[config.mk]
export PLATFORM = asap7
export DESIGN_NAME = rv32i_regfile_wr_arbiter
export DESIGN_NICKNAME = d
export VERILOG_FILES = /design/src/rtl/rv32i_regfile_wr_arbiter.sv
export SDC_FILE = /design/constraint.sdc
export NUM_CORES = 1
export LEC_CHECK = 0
export ABC_AREA = 1
export BUFFER_PORTS_ARGS = -buffer_cell BUFx4_ASAP7_75t_R
export CELL_PAD_IN_SITES_DETAIL_PLACEMENT = 1
export CELL_PAD_IN_SITES_GLOBAL_PLACEMENT = 1
export CORE_MARGIN = 1.2
export CORE_UTILIZATION = 30
export CORNER = TC
export CTS_CLUSTER_DIAMETER = 25
export CTS_CLUSTER_SIZE = 16
export DETAILED_ROUTE_END_ITERATION = 16
export GPL_TIMING_DRIVEN = 0
export PLACE_DENSITY_LB_ADDON = 0.1
export SLEW_MARGIN = 20
export SYNTH_ARGS = -nofsm -noshare
export SYNTH_HDL_FRONTEND = slang
export SYNTH_SLANG_ARGS = --single-unit
[constraint.sdc]
# times in ps, capacitances in fF
create_clock -name clk -period 380 [get_ports clk]
set_clock_uncertainty 10 [all_clocks]
set_input_delay 38 -clock clk [delete_from_list [all_inputs] [get_ports clk]]
set_output_delay 38 -clock clk [all_outputs]
set_load 10 [all_outputs]
[src/rtl/rv32i_regfile_wr_arbiter.sv]
// ---------------------------------------------------------------------------
// rv32i_regfile_wr_arbiter
//   Shares the single register-file write port between NREQ writeback
//   requesters with round-robin arbitration (valid/ready), and keeps a
//   32-entry pending-write scoreboard for RAW hazard detection at issue.
//
//   Parameters: XLEN (write data width), NREQ (requesters, 2..4)
//
//   Ports:
//     clk, rst        clock, asynchronous active-high reset
//     req_valid/ready per-requester handshake (ready is one-hot or zero)
//     req_rd/req_data packed per-requester destination and write data
//     claim_valid/rd  issue stage reserves a destination register
//     rf_we/waddr/    register-file write port, one cycle after the grant
//     rf_wdata
//     busy            scoreboard, bit r = write to xr outstanding
//
//   Optional feature, macro RF_WR_ARB_PERF_EN: adds perf_grant_cnt, one
//   saturating 16-bit grant counter per requester (x0 grants included).
// ---------------------------------------------------------------------------
module rv32i_regfile_wr_arbiter #(
    parameter int XLEN = 32,
    parameter int NREQ = 2
) (
    input  logic                 clk,
    input  logic                 rst,
    input  logic [NREQ-1:0]      req_valid,
    output logic [NREQ-1:0]      req_ready,
    input  logic [NREQ*5-1:0]    req_rd,
    input  logic [NREQ*XLEN-1:0] req_data,
    input  logic                 claim_valid,
    input  logic [4:0]           claim_rd,
    output logic                 rf_we,
    output logic [4:0]           rf_waddr,
    output logic [XLEN-1:0]      rf_wdata,
    output logic [31:0]          busy
`ifdef RF_WR_ARB_PERF_EN
    ,
    output logic [NREQ*16-1:0]   perf_grant_cnt
`endif
);

    localparam int PTR_W = (NREQ > 1) ? $clog2(NREQ) : 1;

    logic [PTR_W-1:0] ptr;
    logic [PTR_W-1:0] ptr_next;
    logic [PTR_W-1:0] gnt_idx;
    logic [PTR_W-1:0] scan_sel;
    int               scan_idx;
    logic             gnt_found;
    logic [NREQ-1:0]  gnt_onehot;
    logic [4:0]       gnt_rd;
    logic [XLEN-1:0]  gnt_data;
    logic [31:0]      busy_next;
    logic [4:0]       rd_arr   [NREQ];
    logic [XLEN-1:0]  data_arr [NREQ];

    // Unpack the flat requester buses so the winner can be indexed directly.
    always_comb begin
        for (int i = 0; i < NREQ; i++) begin
            rd_arr[i]   = req_rd[i*5 +: 5];
            data_arr[i] = req_data[i*XLEN +: XLEN];
        end
    end

    // Round-robin scan: start at ptr, wrap modulo NREQ, first valid wins.
    always_comb begin
        gnt_found = 1'b0;
        gnt_idx   = '0;
        scan_idx  = 0;
        scan_sel  = '0;
        for (int k = 0; k < NREQ; k++) begin
            scan_idx = int'(ptr) + k;
            if (scan_idx >= NREQ) begin
                scan_idx = scan_idx - NREQ;
            end
            scan_sel = PTR_W'(scan_idx);
            if (!gnt_found && req_valid[scan_sel]) begin
                gnt_found = 1'b1;
                gnt_idx   = scan_sel;
            end
        end
    end

    always_comb begin
        gnt_onehot          = '0;
        gnt_onehot[gnt_idx] = gnt_found;
        // Ready is forced low during reset so no transfer can complete then.
        req_ready = rst ? '0 : gnt_onehot;
        gnt_rd    = rd_arr[gnt_idx];
        gnt_data  = data_arr[gnt_idx];
        ptr_next  = (int'(gnt_idx) == NREQ - 1) ? '0 : gnt_idx + 1'b1;
    end

    // Scoreboard update: clear on grant first, then a claim to the same
    // register overrides it because the claim is the newer reservation.
    always_comb begin
        busy_next = busy;
        if (gnt_found) begin
            busy_next[gnt_rd] = 1'b0;
        end
        if (claim_valid && (claim_rd != 5'd0)) begin
            busy_next[claim_rd] = 1'b1;
        end
        busy_next[0] = 1'b0;
    end

    // Grant -> register-file write stage (one cycle latency)
    always_ff @(posedge clk or posedge rst) begin
        if (rst) begin
            ptr      <= '0;
            rf_we    <= 1'b0;
            rf_waddr <= '0;
            rf_wdata <= '0;
            busy     <= '0;
        end else begin
            busy  <= busy_next;
            // x0 writes complete the handshake but never reach the file.
            rf_we <= gnt_found && (gnt_rd != 5'd0);
            if (gnt_found) begin
                ptr <= ptr_next;
                if (gnt_rd != 5'd0) begin
                    rf_waddr <= gnt_rd;
                    rf_wdata <= gnt_data;
                end
            end
        end
    end

`ifdef RF_WR_ARB_PERF_EN
    function automatic logic [15:0] sat_inc16(input logic [15:0] v);
        return (v == 16'hFFFF) ? v : v + 16'd1;
    endfunction

    logic [15:0] perf_cnt [NREQ];

    always_ff @(posedge clk or posedge rst) begin
        if (rst) begin
            for (int i = 0; i < NREQ; i++) begin
                perf_cnt[i] <= '0;
            end
        end else if (gnt_found) begin
            perf_cnt[gnt_idx] <= sat_inc16(perf_cnt[gnt_idx]);
        end
    end

    always_comb begin
        for (int i = 0; i < NREQ; i++) begin
            perf_grant_cnt[i*16 +: 16] = perf_cnt[i];
        end
    end
`endif

endmodule

==> results.sh, run 1 <==
export IMPL_total_leakage_power_nw=61.9
export IMPL_drtIter0Drc=48
export IMPL_place_congestion=0.553
export IMPL_p_per_area_nw_per_um2=11100
export IMPL_status="finished clean"
export IMPL_grt_pass1_vias=5159
export IMPL_max_vdd_ir_drop_v=0.00288
export IMPL_worst_pin_slew_ps=113
export IMPL_final_common_cell="BUFx4"
export IMPL_rows=53
export IMPL_wl_per_cell_um=1.92
export IMPL_synth_cell_types=20
export IMPL_grt_max_degree=37
export IMPL_avgSynthCellArea_um2=0.124
export IMPL_slowest_stage="DFFASRHQNx1"
export IMPL_power_frac_clock=0.164
export IMPL_nNetsFinal=838
export IMPL_cts_path_max_buffers=2
export IMPL_layout_drive_gt1_share=0.277
export IMPL_cts_num_sinks=70
export IMPL_numCtsBuffers=9
export IMPL_drc=0
export IMPL_dieHeight_um=16.9
export IMPL_via_per_inst=5.69
export IMPL_required_ps=332
export IMPL_grt_setup_unrepaired="no"
export IMPL_die_w_um=16.9
export IMPL_dp_cells=841
export IMPL_cts_root_buf="BUFx4"
export IMPL_core_um2=207
export IMPL_switching_share=0.477
export IMPL_overflow=0
export IMPL_fin_cells=865
export IMPL_synthCells=511
export IMPL_max_stage_delay_ps=74
export IMPL_portBuffers=153
export IMPL_dieArea_um2=287
export IMPL_p_sw_uw=467
export IMPL_syn_area_um2=63.4
export IMPL_clk_pin_slew_ps=26
export IMPL_tns_ps=0
export IMPL_grt_pass1_wl_um=2600
export IMPL_critPathMaxFanout=10
export IMPL_ioPinCount=156
export IMPL_dp_hpwl_um=1350
export IMPL_setup_viol=0
export IMPL_max_freq_mhz=2780
export IMPL_hold_viol=0
export IMPL_fin_crit_ps=359
export IMPL_cts_tree="built"
export IMPL_drv_slew=0
export IMPL_synth_seq_cells=70
export IMPL_yosys_warnings=1
export IMPL_initial_core_util=0.306
export IMPL_antenna_cells=0
export IMPL_p_int_uw=511
export IMPL_drt_first_pass_iters=2
export IMPL_yosysSeqAreaShare=0.419
export IMPL_drv_cap=0
export IMPL_hold_class="in -> reg"
export IMPL_worst_setup_path_type="reg -> out"
export IMPL_clk_latency_ps=62
export IMPL_layout_common_cells="BUFx4, NAND2x1, INVx1, DFFASRHQNx1, TIEHIx1"
export IMPL_startpoint_type="register"
export IMPL_fin_crit_sh=0.945
export IMPL_area_growth_pct=39.2
export IMPL_path_cells="NAND2x2, NAND2x2, BUFx6f, BUFx2, AND3x1, BUFx4"
export IMPL_ant_nets=0
export IMPL_power_frac_seq=0.308
export IMPL_slew_headroom=0.648
export IMPL_drt_total_wl_um=1660
export IMPL_grt_use_total=0.0720
export IMPL_via_count=4921
export IMPL_cts_max_level=3
export IMPL_end_kind="output pin"
export IMPL_ctsResizeCount=0
export IMPL_cpMostUsedCell="NAND2x2"
export IMPL_worstPathArrival_ps=311
export IMPL_combPwrFrac=0.528
[layout make-up]
class                   instances  area [um2]
tie cells                      71        3.11
multi-input cells             325        30.4
well taps                     106        3.09
flip-flops and latches         70        26.5
repair buffers                163        16.9
clock buffers                  11        1.33
clock inverters                 5       0.481
inverters                      89        3.92
plain buffers                  25        2.45
fillers                      1412         119
[Yosys cell counts, drive strengths merged]
cell | n | area [um2]
NAND3 | 7 | 1.12
TIELO | 1 | 0.0437
OR3 | 12 | 1.05
NOR3 | 1 | 0.160
NAND2 | 140 | 12.4
AO21 | 36 | 3.15
TIEHI | 1 | 0.0437
DFFASRHQN | 70 | 26.5
AND3 | 43 | 3.76
NOR2 | 39 | 3.41
OAI21 | 42 | 4.90
AOI21 | 1 | 0.117
BUF | 25 | 2.45
INV | 89 | 3.89
AND2 | 3 | 0.262
OR4 | 1 | 0.102
[cell families (layout without fill, tap and decap cells)]
kind of cell / count (synthesis) / count (layout) / synth area share
flops: 70 / 70 / 0.419
buf+inv: 114 / 293 / 0.100
compound gates: 79 / 79 / 0.129
simple gates: 246 / 246 / 0.351
other cells: 2 / 71 / 0.00138
[path summary, 6_finish.rpt]
kind | from | endpoint | slack, ps | cells after the start
setup reg to reg | ptr | rf_wdata[14] | 22 | 9
setup / recovery | ptr | req_ready[0] | 21 | 6
max in group asynchronous | rst | busy[13] | 286 | 5
hold / removal | claim_rd[3] | busy[3] | 7 | 3
min in group asynchronous | rst | rf_wdata[23] | 8 | 4
hold reg to reg | busy[10] | busy[10] | 45 | 1
[state kept, by name, indices dropped and copies added (netlist names)]
| register | cells |
|---|---|
| rf_wdata | 32 |
| rf_waddr | 5 |
| rf_we | 1 |
| ptr | 1 |
| busy | 31 |
[stage by stage]
stage	cell area [um2]	hold WS (ps)	util	setup WS (ps)	total power, mW
2_1_floorplan	66.4	38.0	-	54.2	0.672
3_3_place_gp	85.1	46.7	0.411	20.8	0.823
3_5_place_dp	85.8	44.4	0.414	12.0	0.829
4_1_cts	87.9	3.50	0.424	0.0213	0.988
5_1_grt	88.2	3.42	0.426	4.93	1.02
6_report	88.2	6.93	0.426	20.8	0.979
[power by group through the flow]
stage | clock network, mW | registers (mW) | logic [mW]
2_1_floorplan | 0 | 0.302 | 0.371
3_5_place_dp | 0 | 0.309 | 0.520
6_report | 0.160 | 0.302 | 0.516
4_1_cts | 0.164 | 0.303 | 0.521
3_3_place_gp | 0 | 0.309 | 0.514
5_1_grt | 0.172 | 0.306 | 0.538
[repair_timing]
action	in CTS	in global routing
endpoints found under the setup margin	0	2
setup buffers	0	4
hold buffers	4	0
endpoints found under the hold margin	9	0
[layer usage]
layer | vias to the layer above | routed length, um | GRT usage
M7 | - | 0 | 0
M3 | 267 | 745 | 0.135
M1 | 1979 | - | -
M5 | 0 | 123 | 0.0385
M6 | 0 | 0 | 0
M4 | 83 | 161 | 0.0355
M2 | 2592 | 631 | 0.147
[worst max-delay path: cells and delay by family (launching register included)]
kind,cells,cell delay [ps]
flops,1,74
simple gates,3,76
buf+inv,3,95
Power figures use the tool's default switching activity.
==> run 2, diff against run 1 <==
--- a/config.mk
+++ b/config.mk
@@ -6,7 +6,7 @@
 export NUM_CORES = 1
 export LEC_CHECK = 0
 export ABC_AREA = 1
-export BUFFER_PORTS_ARGS = -buffer_cell BUFx4_ASAP7_75t_R
+export BUFFER_PORTS_ARGS = -buffer_cell BUFx2_ASAP7_75t_R
 export CELL_PAD_IN_SITES_DETAIL_PLACEMENT = 1
 export CELL_PAD_IN_SITES_GLOBAL_PLACEMENT = 1
 export CORE_MARGIN = 1.2
==> results.sh, run 2 (synthesis results as in run 1) <==
export IMPL_cts_tree="built"
export IMPL_ant_nets=0
export IMPL_wl_per_cell_um=1.90
export IMPL_tns_ps=0
export IMPL_multi_input_area_um2=30.4
export IMPL_p_int_uw=473
export IMPL_hold_viol=0
export IMPL_drtIter0Drc=82
export IMPL_hold_class="in -> reg"
export IMPL_rows=53
export IMPL_required_ps=332
export IMPL_drv_slew=0
export IMPL_layout_drive_gt1_share=0.293
export IMPL_drt_total_wl_um=1670
export IMPL_place_area_um2=81.3
export IMPL_dp_hpwl_um=1340
export IMPL_p_sw_uw=462
export IMPL_worstPathArrival_ps=316
export IMPL_cts_num_sinks=70
export IMPL_grt_pass1_wl_um=2610
export IMPL_drv_cap=0
export IMPL_combPwrFrac=0.508
export IMPL_via_per_inst=5.67
export IMPL_fin_crit_sh=0.958
export IMPL_initial_core_util=0.306
export IMPL_largest_register_ffs=32
export IMPL_fin_crit_ps=364
export IMPL_final_common_cell="BUFx2"
export IMPL_power_frac_clock=0.170
export IMPL_m2Wirelength_um=633
export IMPL_portBuffers=153
export IMPL_critPathMaxFanout=10
export IMPL_reg_top3="rf_wdata: 32 flops, busy: 31 flops, rf_waddr: 5 flops"
export IMPL_startpoint_type="register"
export IMPL_grt_use_total=0.0722
export IMPL_area_growth_pct=34.3
export IMPL_cts_root_buf="BUFx4"
export IMPL_reg2reg_depth=9
export IMPL_grt_max_degree=37
export IMPL_nNetsFinal=856
export IMPL_wl_m4_um=174
export IMPL_drc=0
export IMPL_slew_headroom=0.639
export IMPL_max_freq_mhz=2750
export IMPL_dieHeight_um=16.9
export IMPL_status="finished clean"
export IMPL_worst_setup_path_type="reg -> out"
export IMPL_clk_pin_slew_ps=24
export IMPL_hold_depth=4
export IMPL_place_congestion=0.559
export IMPL_grt_setup_unrepaired="no"
export IMPL_regMostFlops="rf_wdata"
export IMPL_end_kind="output pin"
export IMPL_numCtsBuffers=9
export IMPL_ioPinCount=156
export IMPL_layout_common_cells="BUFx2, NAND2x1, INVx1, DFFASRHQNx1, TIEHIx1"
export IMPL_ctsResizeCount=0
export IMPL_overflow=0
export IMPL_worst_pin_slew_ps=115
export IMPL_final_area_um2=85.1
export IMPL_antenna_cells=0
export IMPL_p_per_area_nw_per_um2=11000
export IMPL_via_count=5005
export IMPL_die_w_um=16.9
export IMPL_register_area_um2=26.5
export IMPL_cts_path_max_buffers=2
export IMPL_power_frac_seq=0.322
export IMPL_switching_share=0.494
export IMPL_max_vdd_ir_drop_v=0.00340
export IMPL_dieArea_um2=287
export IMPL_fillers=1442
export IMPL_clk_latency_ps=62
export IMPL_total_leakage_power_nw=55.2
export IMPL_routed_top_layer="M5"
export IMPL_wl_m3_um=770
export IMPL_whs_ps=2.97
export IMPL_drt_first_pass_iters=4
export IMPL_setup_viol=0
export IMPL_cts_max_level=3
export IMPL_core_um2=207
export IMPL_grt_pass1_vias=5219
run 2: changes by cell type in the layout (fill, tap and decap cells not counted):
cell	previous run	this run
BUFx4	162	9
INVx6	1	0
INVx3	2	3
INVx5	2	1
BUFx10	2	1
BUFx8	0	2
BUFx2	18	187
BUFx3	5	7
run 2: final timing paths:
path                               from            to  slack [ps]
max                                 ptr  req_ready[0]          16
min                        req_data[10]  rf_wdata[10]           3
max reg2reg                         ptr  rf_wdata[17]          28
min reg2reg                    busy[19]      busy[19]          46
max in group asynchronous           rst      busy[25]         302
min in group asynchronous           rst         rf_we          23
run 2: critical path, stage by stage, from the launching register on:
cell	delay (ps)
DFFASRHQNx1	70
NAND2x2	21
NAND2x2	27
BUFx6f	28
BUFx2	34
AND3x1	30
BUFx2	38
run 2: timing repair:
item,4_1_cts,5_1_grt
setup buffers,1,5
setup endpoints to repair,1,1
hold buffers,12,8
endpoints found under the hold margin,56,8
pin swaps,0,1
run 2: through the flow:
stage / utilization / setup WS (ps) / cells / total power, mW
floorplan: - / 54.2 / 580 / 0.672
global placement: 0.389 / 20.9 / 839 / 0.778
detailed placement: 0.393 / 15.1 / 841 / 0.783
CTS: 0.406 / 4.15 / 870 / 0.945
global route: 0.411 / 0.806 / 883 / 0.973
finish: 0.411 / 15.9 / 883 / 0.936
run 2: power by group through the flow:
stage               Clock, mW  Combinational (mW)  Sequential, mW
floorplan                   0               0.371           0.302
global placement            0               0.469           0.309
detailed placement          0               0.475           0.309
CTS                     0.164               0.478           0.303
global route            0.171               0.496           0.306
finish                  0.159               0.475           0.301
run 2: final cells by class:
type	count	share of cell area
tie cells	71	0.0365
inverters	89	0.0461
plain buffers	25	0.0288
clock inverters	4	0.00394
well taps	106	0.0363
flip-flops and latches	70	0.312
multi-input cells	325	0.357
clock buffers	12	0.0173
repair buffers	181	0.162
run 2: layer usage:
layer / vias up / track usage
M7: - / 0
M1: 2015 / -
M6: 0 / 0
M3: 262 / 0.138
M4: 86 / 0.0375
M2: 2642 / 0.149
M5: 0 / 0.0316
==> run 3, diff against run 2 <==
--- a/config.mk
+++ b/config.mk
@@ -5,8 +5,6 @@
 export SDC_FILE = /design/constraint.sdc
 export NUM_CORES = 1
 export LEC_CHECK = 0
-export ABC_AREA = 1
-export BUFFER_PORTS_ARGS = -buffer_cell BUFx2_ASAP7_75t_R
 export CELL_PAD_IN_SITES_DETAIL_PLACEMENT = 1
 export CELL_PAD_IN_SITES_GLOBAL_PLACEMENT = 1
 export CORE_MARGIN = 1.2
@@ -15,6 +13,7 @@
 export CTS_CLUSTER_DIAMETER = 25
 export CTS_CLUSTER_SIZE = 16
 export DETAILED_ROUTE_END_ITERATION = 16
+export DONT_BUFFER_PORTS = 1
 export GPL_TIMING_DRIVEN = 0
 export PLACE_DENSITY_LB_ADDON = 0.1
 export SLEW_MARGIN = 20
==> constraint.sdc (replaced) <==
# times in ps, capacitances in fF
create_clock -name clk -period 350 [get_ports clk]
set_clock_uncertainty 10 [all_clocks]
set_input_delay 35 -clock clk [delete_from_list [all_inputs] [get_ports clk]]
set_output_delay 35 -clock clk [all_outputs]
set_load 10 [all_outputs]
==> results.sh, run 3 <==
export IMPL_synth_cell_types=34
export IMPL_wl_per_cell_um=2.60
export IMPL_netlist_area_leader_share=0.433
export IMPL_grt_use_total=0.0767
export IMPL_drc=0
export IMPL_layout_common_cells="INVx1, OA21x2, DFFASRHQNx1, TIEHIx1, AO21x1"
export IMPL_worst_setup_path_type="reg -> reg"
export IMPL_initial_core_util=0.307
export IMPL_avgSynthCellArea_um2=0.133
export IMPL_synth_main_ff_cell="DFFASRHQNx1"
export IMPL_rows=52
export IMPL_startpoint_type="register"
export IMPL_wl_m3_um=798
export IMPL_drv_slew=0
export IMPL_yosysSeqAreaShare=0.433
export IMPL_place_congestion=0.545
export IMPL_end_kind="register"
export IMPL_reg2reg_depth=7
export IMPL_grt_pass1_wl_um=2660
export IMPL_slew_headroom=0.622
export IMPL_drv_cap=0
export IMPL_hold_class="in -> reg"
export IMPL_clk_latency_ps=62
export IMPL_max_vdd_ir_drop_v=0.00254
export IMPL_syn_area_um2=61.3
export IMPL_cts_num_sinks=70
export IMPL_grt_pass1_vias=4618
export IMPL_drt_total_wl_um=1760
export IMPL_cts_path_max_buffers=2
export IMPL_hold_viol=0
export IMPL_p_per_area_nw_per_um2=12300
export IMPL_reg_top3="rf_wdata: 32 flops, busy: 31 flops, rf_waddr: 5 flops"
export IMPL_dieHeight_um=16.7
export IMPL_synth_top_area_cell="DFFASRHQNx1"
export IMPL_via_count=4644
export IMPL_p_int_uw=480
export IMPL_synth_commonest_cells="INVx1, OA21x2, DFFASRHQNx1, AO21x1, OR3x1"
export IMPL_required_ps=385
export IMPL_synthCells=459
export IMPL_total_leakage_power_nw=47.3
export IMPL_core_um2=199
export IMPL_nNetsFinal=653
export IMPL_dp_hpwl_um=1360
export IMPL_dieArea_um2=278
export IMPL_p_total_uw=885
export IMPL_numCtsBuffers=9
export IMPL_m2Wirelength_um=672
export IMPL_final_common_cell="INVx1"
export IMPL_via_per_inst=6.87
export IMPL_worst_pin_slew_ps=121
export IMPL_power_frac_clock=0.191
export IMPL_fin_crit_ps=334
export IMPL_antenna_cells=0
export IMPL_p_sw_uw=405
export IMPL_max_freq_mhz=2990
export IMPL_power_frac_seq=0.345
export IMPL_final_area_um2=71.9
export IMPL_ioPinCount=156
export IMPL_fin_crit_sh=0.956
export IMPL_portBuffers=0
export IMPL_grt_max_degree=35
export IMPL_largest_register_ffs=32
export IMPL_overflow=0
export IMPL_synthTopCellsByArea="DFFASRHQNx1, OA21x2, AO21x1"
export IMPL_area_growth_pct=17.4
export IMPL_regMostFlops="rf_wdata"
export IMPL_critPathMaxFanout=10
export IMPL_yosysMostFrequentCell="INVx1"
export IMPL_synth_seq_cells=70
export IMPL_tns_ps=0
export IMPL_status="finished clean"
export IMPL_switching_share=0.457
export IMPL_wl_m4_um=157
export IMPL_cts_max_level=3
export IMPL_worstPathArrival_ps=369
export IMPL_cts_tree="built"
export IMPL_setup_viol=0
export IMPL_hold_depth=3
export IMPL_grt_setup_unrepaired="no"
export IMPL_place_area_um2=68.0
export IMPL_drt_first_pass_iters=3
export IMPL_layout_drive_gt1_share=0.306
export IMPL_combPwrFrac=0.464
export IMPL_ant_nets=0
export IMPL_die_w_um=16.7
export IMPL_cts_root_buf="BUFx4"
export IMPL_synth_async_reset_ratio=1.00
export IMPL_drtIter0Drc=110
export IMPL_yosys_warnings=1
export IMPL_clk_pin_slew_ps=21
==> run 3: changes by cell type after synthesis, sizes merged, moves of 4 or more <==
cell and change:
AOI211 +5, AND3 -34, AO21 +22, NAND3 -7
OR3 +32, OA21 +74, NOR2 -37, NAND2 -132
BUF +4, AOI21 +7, OAI21 -18, OA22 +8
AOI22 +4, OR4 +4
==> run 3: final cells by class <==
type,count,area (um2)
plain buffers,28,2.70
clock buffers,14,1.72
fillers,1195,128
inverters,87,3.94
multi-input cells,271,28.1
flip-flops and latches,70,26.5
well taps,104,3.03
tie cells,71,3.11
repair buffers,31,2.77
==> run 3: metal layers <==
layer,vias to the layer above,global-route usage
M6,0,0
M3,265,0.143
M1,1703,-
M2,2562,0.166
M5,4,0.0385
M4,110,0.0310
M7,-,0
==> run 3: critical path: stages, from the launching register on <==
cell	delay, ps
DFFASRHQNx1	75
BUFx3	30
AND2x4	22
OA21x2	31
AOI211x1	50
BUFx2	49
OR3x1	23
OA21x2	22
==> run 3: path summary, 6_finish.rpt <==
path                             startpoint      endpoint  slack (ps)
worst max-delay path                    ptr  rf_wdata[15]          16
worst min-delay path            claim_valid      busy[18]           3
worst max register to register          ptr  rf_wdata[15]          16
worst min register to register     busy[15]      busy[15]          50
max in group asynchronous               rst       busy[8]         243
min in group asynchronous               rst  rf_wdata[23]          15
==> run 3: power groups by stage <==
| stage | Clock, mW | Combinational [mW] | Sequential (mW) |
|---|---|---|---|
| after detailed placement | 0 | 0.401 | 0.313 |
| after global routing | 0.181 | 0.427 | 0.309 |
| final | 0.169 | 0.410 | 0.305 |
| after floorplan | 0 | 0.372 | 0.308 |
| after CTS | 0.174 | 0.414 | 0.306 |
| after global placement | 0 | 0.397 | 0.313 |
==> run 3: cell families after synthesis <==
logic type,count (synthesis),synth area share
AO/OA/AOI/OAI,193,0.340
buffers and inverters,116,0.109
flip-flops,70,0.433
other,2,0.00143
AND/OR/NAND/NOR,78,0.117
==> run 3: stage by stage <==
step	setup slack, ps	std cells	utilization	hold WS, ps
6_report	15.6	676	0.360	2.80
5_1_grt	0.249	676	0.360	0.183
4_1_cts	4.28	675	0.360	1.20
3_5_place_dp	25.2	634	0.341	12.1
3_3_place_gp	21.4	632	0.338	36.0
2_1_floorplan	58.2	528	-	35.1
==> run 3: repair_timing <==
action / in CTS / in global routing
hold endpoints to repair: 106 / 2
resized for setup: 2 / 1
setup buffers: 1 / 0
gates cloned: 0 / 0
pin swaps: 0 / 1
hold buffers: 26 / 2
endpoints found under the setup margin: 2 / 5
